`config.mk`:
```
export PLATFORM = asap7
export DESIGN_NAME = if_id_pipe_reg
export DESIGN_NICKNAME = d
export VERILOG_FILES = /design/src/rtl/if_id_pkg.sv /design/src/rtl/if_id_slot.sv /design/src/rtl/if_id_pipe_reg.sv
export SDC_FILE = /design/constraint.sdc
export NUM_CORES = 1
export LEC_CHECK = 0
export BUFFER_PORTS_ARGS = -buffer_cell BUFx2_ASAP7_75t_R
export CAP_MARGIN = 10
export CORE_UTILIZATION = 45
export CORNER = BC
export DETAILED_ROUTE_END_ITERATION = 12
export HOLD_SLACK_MARGIN = 10.0
export PLACE_DENSITY = 0.68
export REMOVE_ABC_BUFFERS = 1
export SETUP_SLACK_MARGIN = 30.0
export SLEW_MARGIN = 25
export SYNTH_ARGS = -nofsm -noshare
export SYNTH_HDL_FRONTEND = slang
export SYNTH_SLANG_ARGS = --single-unit
```
`constraint.sdc`:
```
# times in ps, capacitances in fF
create_clock -name clock -period 220 [get_ports clock]
set_input_delay 22 -clock clock [delete_from_list [all_inputs] [get_ports clock]]
set_output_delay 22 -clock clock [all_outputs]
set_load 1 [all_outputs]
```
`src/rtl/if_id_pkg.sv`:
```
// Shared types for the IF->ID pipeline register: FSM states, default NOP encoding, entry layout.
package if_id_pkg;

    typedef enum logic [1:0] {
        EMPTY = 2'd0,
        ONE   = 2'd1,
        FULL  = 2'd2
    } if_id_state_e;

    localparam logic [31:0] NOP_INSTR_DEFAULT = 32'h0000_0000;

    typedef struct packed {
        logic [31:0] instr;
        logic [31:0] pc;
    } if_id_entry_t;

endpackage

```
`src/rtl/if_id_slot.sv`:
```
// One storage slot: data register written only on load, valid bit set by load and cleared by clear/reset.
// 1-cycle write latency; no backpressure of its own.
module if_id_slot #(
    parameter int W = 64
) (
    input  logic         clock,
    input  logic         reset,
    input  logic         clear_i,
    input  logic         load_i,
    input  logic [W-1:0] d_i,
    output logic         vld_o,
    output logic [W-1:0] q_o
);

    logic         vld_q;
    logic [W-1:0] dat_q;

    always_ff @(posedge clock) begin
        if (reset || clear_i) begin
            vld_q <= 1'b0;
        end else if (load_i) begin
            vld_q <= 1'b1;
        end
    end

    // Data has no reset: the valid bit alone decides whether it is shown.
    always_ff @(posedge clock) begin
        if (load_i) begin
            dat_q <= d_i;
        end
    end

    assign vld_o = vld_q;
    assign q_o   = dat_q;

endmodule

```
`src/rtl/if_id_pipe_reg.sv`:
```
// IF->ID register with main+skid slots, flush and NOP bubbles; entry visible 1 cycle after push.
// in_ready is registered and drops only when both slots hold data; IF_ID_STATS_EN adds stall/bubble counters.
module if_id_pipe_reg
    import if_id_pkg::*;
#(
    parameter int                 INSTR_W   = 32,
    parameter int                 PC_W      = 32,
    parameter logic [INSTR_W-1:0] NOP_INSTR = INSTR_W'(NOP_INSTR_DEFAULT)
`ifdef IF_ID_STATS_EN
    ,
    parameter int                 CNT_W     = 16
`endif
) (
    input  logic               clock,
    input  logic               reset,
    input  logic               in_valid,
    output logic               in_ready,
    input  logic [INSTR_W-1:0] instr_in,
    input  logic [PC_W-1:0]    pc_in,
    input  logic               flush,
    output logic               out_valid,
    input  logic               out_ready,
    output logic [INSTR_W-1:0] instr_out,
    output logic [PC_W-1:0]    pc_out
`ifdef IF_ID_STATS_EN
    ,
    output logic [CNT_W-1:0]   stall_cnt,
    output logic [CNT_W-1:0]   bubble_cnt
`endif
);

    localparam int EW = INSTR_W + PC_W;

    if_id_state_e  state_q, state_d;
    logic          in_ready_q;
    logic          push, pop;
    logic          main_load, main_clr, skid_load, skid_clr;
    logic [EW-1:0] in_ent, main_d, main_q, skid_q;
    logic          main_vld, skid_vld;

    assign in_ent = {instr_in, pc_in};
    assign push   = in_valid & in_ready_q;
    assign pop    = main_vld & out_ready;

    always_comb begin
        state_d   = state_q;
        main_d    = in_ent;
        main_load = 1'b0;
        main_clr  = 1'b0;
        skid_load = 1'b0;
        skid_clr  = 1'b0;
        if (flush) begin
            state_d  = EMPTY;
            main_clr = 1'b1;
            skid_clr = 1'b1;
        end else begin
            case (state_q)
                EMPTY: begin
                    if (push) begin
                        main_load = 1'b1;
                        state_d   = ONE;
                    end
                end
                ONE: begin
                    if (push && pop) begin
                        main_load = 1'b1;
                    end else if (push) begin
                        skid_load = 1'b1;
                        state_d   = FULL;
                    end else if (pop) begin
                        main_clr  = 1'b1;
                        state_d   = EMPTY;
                    end
                end
                FULL: begin
                    // Skid entry is older than anything fetch can offer, so it moves up first.
                    if (pop) begin
                        main_d    = skid_q;
                        main_load = skid_vld;
                        main_clr  = !skid_vld;
                        skid_clr  = 1'b1;
                        state_d   = ONE;
                    end
                end
                default: begin
                    state_d  = EMPTY;
                    main_clr = 1'b1;
                    skid_clr = 1'b1;
                end
            endcase
        end
    end

    always_ff @(posedge clock) begin
        if (reset) begin
            state_q    <= EMPTY;
            in_ready_q <= 1'b1;
        end else begin
            state_q    <= state_d;
            in_ready_q <= (state_d != FULL);
        end
    end

    if_id_slot #(.W(EW)) u_main (
        .clock   (clock),
        .reset   (reset),
        .clear_i (main_clr),
        .load_i  (main_load),
        .d_i     (main_d),
        .vld_o   (main_vld),
        .q_o     (main_q)
    );

    if_id_slot #(.W(EW)) u_skid (
        .clock   (clock),
        .reset   (reset),
        .clear_i (skid_clr),
        .load_i  (skid_load),
        .d_i     (in_ent),
        .vld_o   (skid_vld),
        .q_o     (skid_q)
    );

    assign in_ready  = in_ready_q;
    assign out_valid = main_vld;
    assign instr_out = main_vld ? main_q[EW-1:PC_W] : NOP_INSTR;
    assign pc_out    = main_vld ? main_q[PC_W-1:0]  : '0;

`ifdef IF_ID_STATS_EN
    logic [CNT_W-1:0] stall_q, bubble_q;

    // Saturating counters; only reset clears them, a flush leaves history intact.
    always_ff @(posedge clock) begin
        if (reset) begin
            stall_q  <= '0;
            bubble_q <= '0;
        end else begin
            if (main_vld && !out_ready && (stall_q != '1)) begin
                stall_q <= stall_q + CNT_W'(1);
            end
            if (!main_vld && (bubble_q != '1)) begin
                bubble_q <= bubble_q + CNT_W'(1);
            end
        end
    end

    assign stall_cnt  = stall_q;
    assign bubble_cnt = bubble_q;
`endif

endmodule

```
==> results.cfg, run 1 <==
[setup_path]
cp-start-kind = flop
crit_type = flop to flop
cp_data_required_time_ps = 269
path_max_fanout = 6
end_kind = flop
cp.arrival_ps = 250

[global_route]
grt_pass1_vias = 6704
grtUsageTotal_pct = 9.91
grt_pass1_wl_um = 3150
grt_max_degree = 45
grt-ovfl-total = 0

[final_layout]
layout_common_cells = BUFx2 (338), DFFHQNx1 (131), NAND2x1 (129), NOR2x1 (66), OA21x2 (66)
layout_commonest_cell = BUFx2
instances_no_fill = 1060
area_growth_pct = 45.4
final_layout_size_suffix_gt1_share_pct = 57.8
final_nets = 1016
diodes = 0

[routing]
vias_per_cell = 6.63
routed_wl_um = 2090
m2_length_um = 790
highest_layer = M5
routed-wl-m4_um = 185
wl_per_cell_um = 1.98
route.detailed.drc = 0
detail_route.iter0.violations = 116
drt_first_pass_iters = 4
num_vias = 7024
ant_nets = 0
wl_m3_um = 1040

[sta]
fmaxAchievable_mhz = 4990
tns_ps = 0
fin_skew_ps = 3.31
setup_violations = 0
drv_slew = 0
whs_ps = 12.1
worst_pin_slew_ps = 61.2
hold_viol = 0
finalCriticalPeriod_ps = 200
post-route-period-util_pct = 91.1
rsz0062_at_grt = yes
timing.slew.headroom_pct = 80.9

[clocking]
clkTransAtPathRegs_ps = 12
cts.sinks = 133
cts_made_buffers = 17
cts_root_buffer = BUFx4
cts_tree = done
worstSkewPairLatency_ps = 61
cts_max_level = 4
cts_buffer_depth = 2

[power]
p_leak_nw = 86.5
p_per_area_mw_per_mm2 = 24800
finalPower_mw = 3.02
vdd_drop_max_mv = 7.70

[floorplan]
initial_utilization_pct = 45.6
die_area_um2 = 245
ios = 135
die_x_um = 15.7
core_um2 = 184
fp.dieH_um = 15.7
rows = 50

[logic_synthesis]
ys_types = 20
syn_inst = 599
synthesis.area_um2 = 83.9
yosys_warnings = 1
yosysSeqAreaShare_pct = 46.3
ys_ff_latch = 133
syn_area_per_cell_um2 = 0.140

[status]
status = finished clean

[worst_hold_path]
hold_path_class = primary input to flop

[flow_run]
cap_violations = 0

[placed_design]
hpwl_um = 1090
gp_congestion = 0.531
portBuffers = 134
placedCellCount = 799
[logic make-up after synthesis]
| logic type | count (synthesis) | share of synthesized area (%) |
|---|---|---|
| xor+xnor | 1 | 0.191 |
| compound gates | 201 | 26.7 |
| buf+inv | 56 | 4.92 |
| simple gates | 208 | 22.0 |
| flops | 133 | 46.3 |
[power breakdown]
part	switching (mW)	internal, mW	total, mW
registers	0.176	1.29	1.46
logic	0.192	0.346	0.538
clock network	0.372	0.650	1.02
[layer usage]
layer,global-route usage (%),vias up
M1,-,2730
M4,3.27,85
M5,3.13,0
M7,0,-
M6,0,0
M3,20.1,396
M2,21.7,3813
[sequential cells by signal, indices dropped and copies added (netlist names)]
register      count
u_skid.q_o       64
u_skid.vld_o      1
in_ready          1
state_q           2
u_main.q_o       64
u_main.vld_o      1
[cell type report]
class	count	area, um^2
Clock buffer	28	5.19
Clock inverter	4	0.321
Fill cell	920	61.8
Inverter	7	0.379
Multi-Input combinational cell	411	41.5
Sequential cell	133	38.8
Tap cell	100	2.92
Timing Repair Buffer	377	32.7
[stage by stage]
step                util, %  setup WS [ps]  instance area, um^2
floorplan                 -           -430                 80.1
global placement       51.7           15.3                 95.0
detailed placement     51.7           12.0                 95.0
CTS                    63.9           24.4                  117
global route           66.3           15.8                  122
finish                 66.3           19.7                  122
[critical path, stage by stage, from the launching register on]
cell	delay, ps
DFFHQNx2	44
BUFx6f	19
INVx5	8
AO32x1	29
AND3x4	28
BUFx3	20
OA211x2	29
AOI21x1	9
[path summary, 6_finish.rpt]
kind,end,start,slack (ps),cells after the start
hold reg to reg,u_main.q_o[43],u_main.q_o[43],37,1
setup / recovery,u_main.q_o[58],u_main.vld_o,20,7
hold / removal,u_skid.q_o[38],instr_in[6],12,5
setup reg to reg,u_main.q_o[58],u_main.vld_o,20,7
[cell usage after synthesis, drive strengths merged]
| cell | number | area share [%] |
|---|---|---|
| NAND3 | 2 | 0.38 |
| BUF | 49 | 4.5 |
| NAND2 | 131 | 14 |
| OA211 | 65 | 9.0 |
| OR5 | 1 | 0.14 |
| INV | 7 | 0.40 |
| AOI21 | 64 | 8.9 |
| XNOR2 | 1 | 0.19 |
| AND3 | 3 | 0.33 |
| AND2 | 3 | 0.31 |
| NOR2 | 66 | 6.9 |
| DFFHQN | 133 | 46 |
| AO21 | 4 | 0.42 |
| OA21 | 66 | 8.0 |
| AND4 | 2 | 0.24 |
| AO32 | 2 | 0.28 |
[timing repair]
action / CTS / global route
pin swaps: 2 / 26
gates cloned: 12 / 11
gates resized for setup: 40 / 35
hold buffers: 170 / 31
hold endpoints to repair: 133 / 31
setup buffers: 5 / 0
setup endpoints to repair: 142 / 189
Note: power is estimated with default switching activity, not from simulation.
==> inputs of run 2 (changes only) <==
--- a/config.mk
+++ b/config.mk
@@ -11,6 +11,7 @@
 export CORNER = BC
 export DETAILED_ROUTE_END_ITERATION = 12
 export HOLD_SLACK_MARGIN = 10.0
+export MAX_ROUTING_LAYER = M5
 export PLACE_DENSITY = 0.68
 export REMOVE_ABC_BUFFERS = 1
 export SETUP_SLACK_MARGIN = 30.0
==> run 2 against run 1 <==
The run now ends with negative setup slack unresolved. Register-to-register slack got worse by 33 ps. First-iteration DRC count fell by 5.2%. Maximum frequency fell by 14%. Global-route usage rose by 2.1 points. Combinational power rose by 0.7%. Clock power fell by 4%. Via count fell by 2.9%. Routed wire length fell by 7.9%. Flip-flop and latch count did not move. Non-clock buffer count rose by 12. Core utilization rose by 0.25 points.
==> results.cfg, run 2 (synthesis gave the netlist of run 1 again) <==
[status]
status = finished with violations
violations = negative setup slack

[final_layout]
final_nets = 1027
diodes = 0
final_layout_size_suffix_gt1_share_pct = 59.6
instances_no_fill = 1069
layout_commonest_cell = BUFx2
area_growth_pct = 45.9
post-route-cell-area_um2 = 122
final_util_pct = 66.6
layout_common_cells = BUFx2 (338), DFFHQNx1 (130), NAND2x1 (128), OA21x2 (66), OA211x2 (65)

[floorplan]
die_x_um = 15.7
die_area_um2 = 245
fp.dieH_um = 15.7
rows = 50
ios = 135
initial_utilization_pct = 45.6
core_um2 = 184

[routing]
wl_per_cell_um = 1.80
ant_nets = 0
route.detailed.drc = 0
detail_route.iter0.violations = 110
drt_first_pass_iters = 4
routed_wl_um = 1930
num_vias = 6821
vias_per_cell = 6.38

[clocking]
cts_max_level = 4
cts_made_buffers = 17
worstSkewPairLatency_ps = 63
cts.sinks = 133
cts_root_buffer = BUFx4
cts_buffer_depth = 2
clkTransAtPathRegs_ps = 11
cts_tree = done

[power]
p_per_area_mw_per_mm2 = 24400
vdd_drop_max_mv = 6.49
finalPower_mw = 2.99
p_leak_nw = 86.5

[sta]
hold_viol = 0
finalCriticalPeriod_ps = 233
timing.slew.headroom_pct = 63.8
setup_violations = 15
worst_pin_slew_ps = 116
rsz0062_at_grt = yes
whs_ps = 12.8
fin_skew_ps = 5.81
post-route-period-util_pct = 106
drv_slew = 0
fmaxAchievable_mhz = 4290
finalWorstSetupSlack_ps = -13.3

[worst_hold_path]
hold_path_class = primary input to flop

[setup_path]
end_kind = flop
crit_type = flop to flop
cp.arrival_ps = 282
cp_data_required_time_ps = 269
cp-start-kind = flop
path_max_fanout = 54

[placed_design]
place_area_um2 = 95.1
gp_congestion = 0.575
hpwl_um = 1100
placedCellCount = 801
portBuffers = 134

[flow_run]
cap_violations = 0

[global_route]
grt-ovfl-total = 0
grtUsageTotal_pct = 12.0
grt_max_degree = 55
grt_pass1_vias = 6633
grt_pass1_wl_um = 2980
==> run 2: changes by cell type in the layout (fill, tap and decap cells not counted), moves of 4 or more <==
cell | previous run | this run
BUFx16f | 5 | 1
NOR2x2 | 0 | 11
BUFx6f | 13 | 18
BUFx3 | 7 | 20
NOR2x1 | 66 | 55
BUFx4f | 7 | 3
==> run 2: layer usage <==
layer	vias up	track usage, %	routed length, um	share of wire [%]
M1	2748	-	-	-
M2	3623	20.3	772	40
M3	364	18.4	924	48
M4	86	3.32	163	8.4
M5	0	3.00	69	3.6
M6	0	-	0	0
M7	-	-	0	0
==> run 2: worst max-delay path, cell delays in order, from the launching register on <==
cell,delay [ps]
DFFHQNx2,45
BUFx6f,22
OR5x2,39
BUFx10,23
OA211x2,45
AOI21x1,10
==> run 2: final timing paths <==
path	startpoint	slack [ps]	cells past startpoint	to
worst min-delay path	instr_in[25]	13	5	u_skid.q_o[57]
worst max-delay path	u_main.vld_o	-13	5	u_main.q_o[26]
worst max register to register	u_main.vld_o	-13	5	u_main.q_o[26]
worst min register to register	u_main.q_o[22]	37	1	u_main.q_o[22]
==> run 2: per-stage QoR <==
stage | setup slack (ps) | setup TNS, ps
3_5_place_dp | 4.23 | 0
6_report | -13.3 | -134
5_1_grt | -8.05 | -76.0
2_1_floorplan | -430 | -59263
4_1_cts | 24.0 | 0
3_3_place_gp | 7.77 | 0
==> run 2: repair_timing <==
| item | CTS | global route |
|---|---|---|
| endpoints found under the setup margin | 167 | 186 |
| setup buffers | 7 | 8 |
| cloned | 6 | 8 |
| pin swaps | 2 | 38 |
| hold buffers | 170 | 39 |
| hold endpoints to repair | 133 | 38 |
| resized for setup | 55 | 42 |
==> run 2: layout make-up <==
class	instances	area (um^2)
inverter	7	0.350
sequential	133	38.8
fill	909	61.4
clock inverter	1	0.0729
tap	100	2.92
timing repair buffer	389	33.1
multi-input combinational	410	42.0
clock buffer	29	5.09
==> run 2: where the power goes <==
group / internal, mW / switching, mW / leakage [nW] / total [mW]
sequential: 1.29 / 0.186 / 19.1 / 1.47
combinational: 0.350 / 0.192 / 62.6 / 0.542
clock: 0.628 / 0.348 / 4.75 / 0.976
total: 2.26 / 0.725 / 86.5 / 2.99
==> inputs of run 3 (changes only) <==
--- a/config.mk
+++ b/config.mk
@@ -5,7 +5,7 @@
 export SDC_FILE = /design/constraint.sdc
 export NUM_CORES = 1
 export LEC_CHECK = 0
-export BUFFER_PORTS_ARGS = -buffer_cell BUFx2_ASAP7_75t_R
+export BUFFER_PORTS_ARGS = -buffer_cell BUFx4_ASAP7_75t_R
 export CAP_MARGIN = 10
 export CORE_UTILIZATION = 45
 export CORNER = BC
==> run 3 against run 2 <==
The flow now finishes without violations. Final cell count increased by 1.4%. Combinational power grew 9.4%. Maximum frequency rose by 12%. Global-route usage grew 0.49 points. Setup slack better by 25 ps. Routed wire length up 9.3%. Clock power up 9%. Hold slack improved by 1.7 ps. Clock skew is 1.4 ps lower. Via count is 4.5% higher. Cell area is 9.1% higher.
==> results.cfg, run 3 (synthesis gave the netlist of run 1 again) <==
[status]
status = finished clean

[sta]
worst_pin_slew_ps = 63.5
fmaxAchievable_mhz = 4800
timing.slew.headroom_pct = 80.2
drv_slew = 0
finalCriticalPeriod_ps = 208
tns_ps = 0
rsz0062_at_grt = yes
hold_viol = 0
post-route-period-util_pct = 94.6
setup_violations = 0
fin_skew_ps = 4.43
finalWorstSetupSlack_ps = 11.8

[global_route]
grt_pass1_vias = 6719
grt-ovfl-total = 0
grt_pass1_wl_um = 3110
grt_max_degree = 39
grtUsageTotal_pct = 12.5

[power]
clkPwrFrac_pct = 33.8
internal_power_mw = 2.37
p_comb_share_pct = 18.9
vdd_drop_max_mv = 7.68
p_seq_share_pct = 47.3
switching_share_pct = 24.6
p_per_area_mw_per_mm2 = 23500
p_leak_nw = 105
p_sw_mw = 0.775
finalPower_mw = 3.14

[flow_run]
cap_violations = 0

[floorplan]
die_x_um = 15.7
rows = 50
die_area_um2 = 245
fp.dieH_um = 15.7
core_um2 = 184
initial_utilization_pct = 45.6
ios = 135

[routing]
drt_first_pass_iters = 3
wl_per_cell_um = 1.94
ant_nets = 0
routed-wl-m4_um = 174
routed_wl_um = 2110
route.detailed.drc = 0
detail_route.iter0.violations = 150
wl_m3_um = 1040
num_vias = 7129
m2_length_um = 819
vias_per_cell = 6.58

[setup_path]
r2r_cells = 7
cp_slowest_cell = DFFHQNx2
critical_path.top_delay_family = compound AO/OA/AOI/OAI gates
timing.rr.start = state_q[1]
cp.arrival_ps = 256
crit_type = flop to flop
cp-start-kind = flop
path_max_fanout = 22
max_stage_delay_ps = 47
rrSetupSlack_ps = 12
crit_buf_inv = 2
cp.depth = 7
end_kind = flop
cp_data_required_time_ps = 268
r2r_end = u_main.q_o[49]
path_cells = BUFx6f, NOR2x1, AO32x1, AND3x4, BUFx12f, OA211x2, AOI21x1

[final_layout]
final_nets = 1040
area_growth_pct = 59.2
layout_commonest_cell = BUFx2
diodes = 0
layout_common_cells = BUFx2 (202), DFFHQNx1 (130), BUFx4 (118), NAND2x1 (112), OA21x2 (66)
final_layout_size_suffix_gt1_share_pct = 62.5
instances_no_fill = 1084

[clocking]
cts_tree = done
worstSkewPairLatency_ps = 61
cts_max_level = 4
cts_made_buffers = 17
cts.sinks = 133
cts_buffer_depth = 2
clkTransAtPathRegs_ps = 11
cts_root_buffer = BUFx4

[placed_design]
hpwl_um = 1110
pre_cts_slack_ps = 7.49
gp_congestion = 0.581
placedCellCount = 803
portBuffers = 134

[worst_hold_path]
worst_hold_startpoint = flush
hold_path_class = primary input to flop
min_path_cells = 5
whs_endpoint = u_skid.vld_o
[run 3: cell count changes in the layout (fill, tap and decap cells not counted), sizes merged]
cell	delta
INV	+3
BUF	+12
[run 3: what timing repair did]
item,4_1_cts,5_1_grt
resized for setup,61,130
setup buffers,9,13
hold buffers,172,27
setup endpoints to repair,171,194
pin swaps,40,8
cloned,11,17
endpoints found under the hold margin,132,27
[run 3: worst max-delay path by stage]
stage	to	slack, ps	from
2_1_floorplan	u_skid.q_o[0]	-430	u_main.vld_o
3_3_place_gp	u_main.q_o[37]	10	state_q[1]
3_5_place_dp	u_main.q_o[37]	7	state_q[1]
4_1_cts	pc_out[1]	19	u_main.vld_o
5_1_grt	u_main.q_o[49]	9	state_q[1]
6_report	u_main.q_o[49]	12	state_q[1]
[run 3: metal layers]
metal  GRT usage (%)  part of all wire [%]  vias up
M1                 -                     -     2776
M2              21.3                    39     3863
M3              19.6                    49      399
M4              2.82                   8.3       91
M5              3.00                   3.4        0
M6                 -                     0        0
M7                 -                     0        -
[run 3: metrics by stage]
| stage | cell area (um^2) | util [%] | hold WS (ps) |
|---|---|---|---|
| after floorplan | 80.1 | - | 27.6 |
| after global placement | 99.4 | 54.1 | 36.3 |
| after detailed placement | 99.4 | 54.1 | 36.6 |
| after CTS | 123 | 66.8 | 5.38 |
| after global routing | 133 | 72.7 | 13.3 |
| final | 133 | 72.7 | 14.5 |
[run 3: final cells by class]
cell class | instances | area [um^2]
fillers | 815 | 50.2
multi-input cells | 410 | 43.5
well taps | 100 | 2.92
repair buffers | 402 | 42.2
clock inverters | 4 | 0.292
inverters | 7 | 0.379
clock buffers | 28 | 5.42
flip-flops and latches | 133 | 38.8
[run 3: power groups by stage]
stage	sequential [mW]	clock, mW	combinational (mW)
4_1_cts	1.47	1.07	0.544
3_3_place_gp	1.49	0	0.453
5_1_grt	1.50	1.10	0.619
6_report	1.49	1.06	0.593
2_1_floorplan	1.48	0	0.375
3_5_place_dp	1.49	0	0.460
[run 3: worst reg2reg max path, delay by kind of cell (launching register included)]
kind,cells,stage delay [ps]
AOI/OAI and AO/OA,3,75
and+or+nand+nor,2,37
buffers and inverters,2,35
DFF,1,47
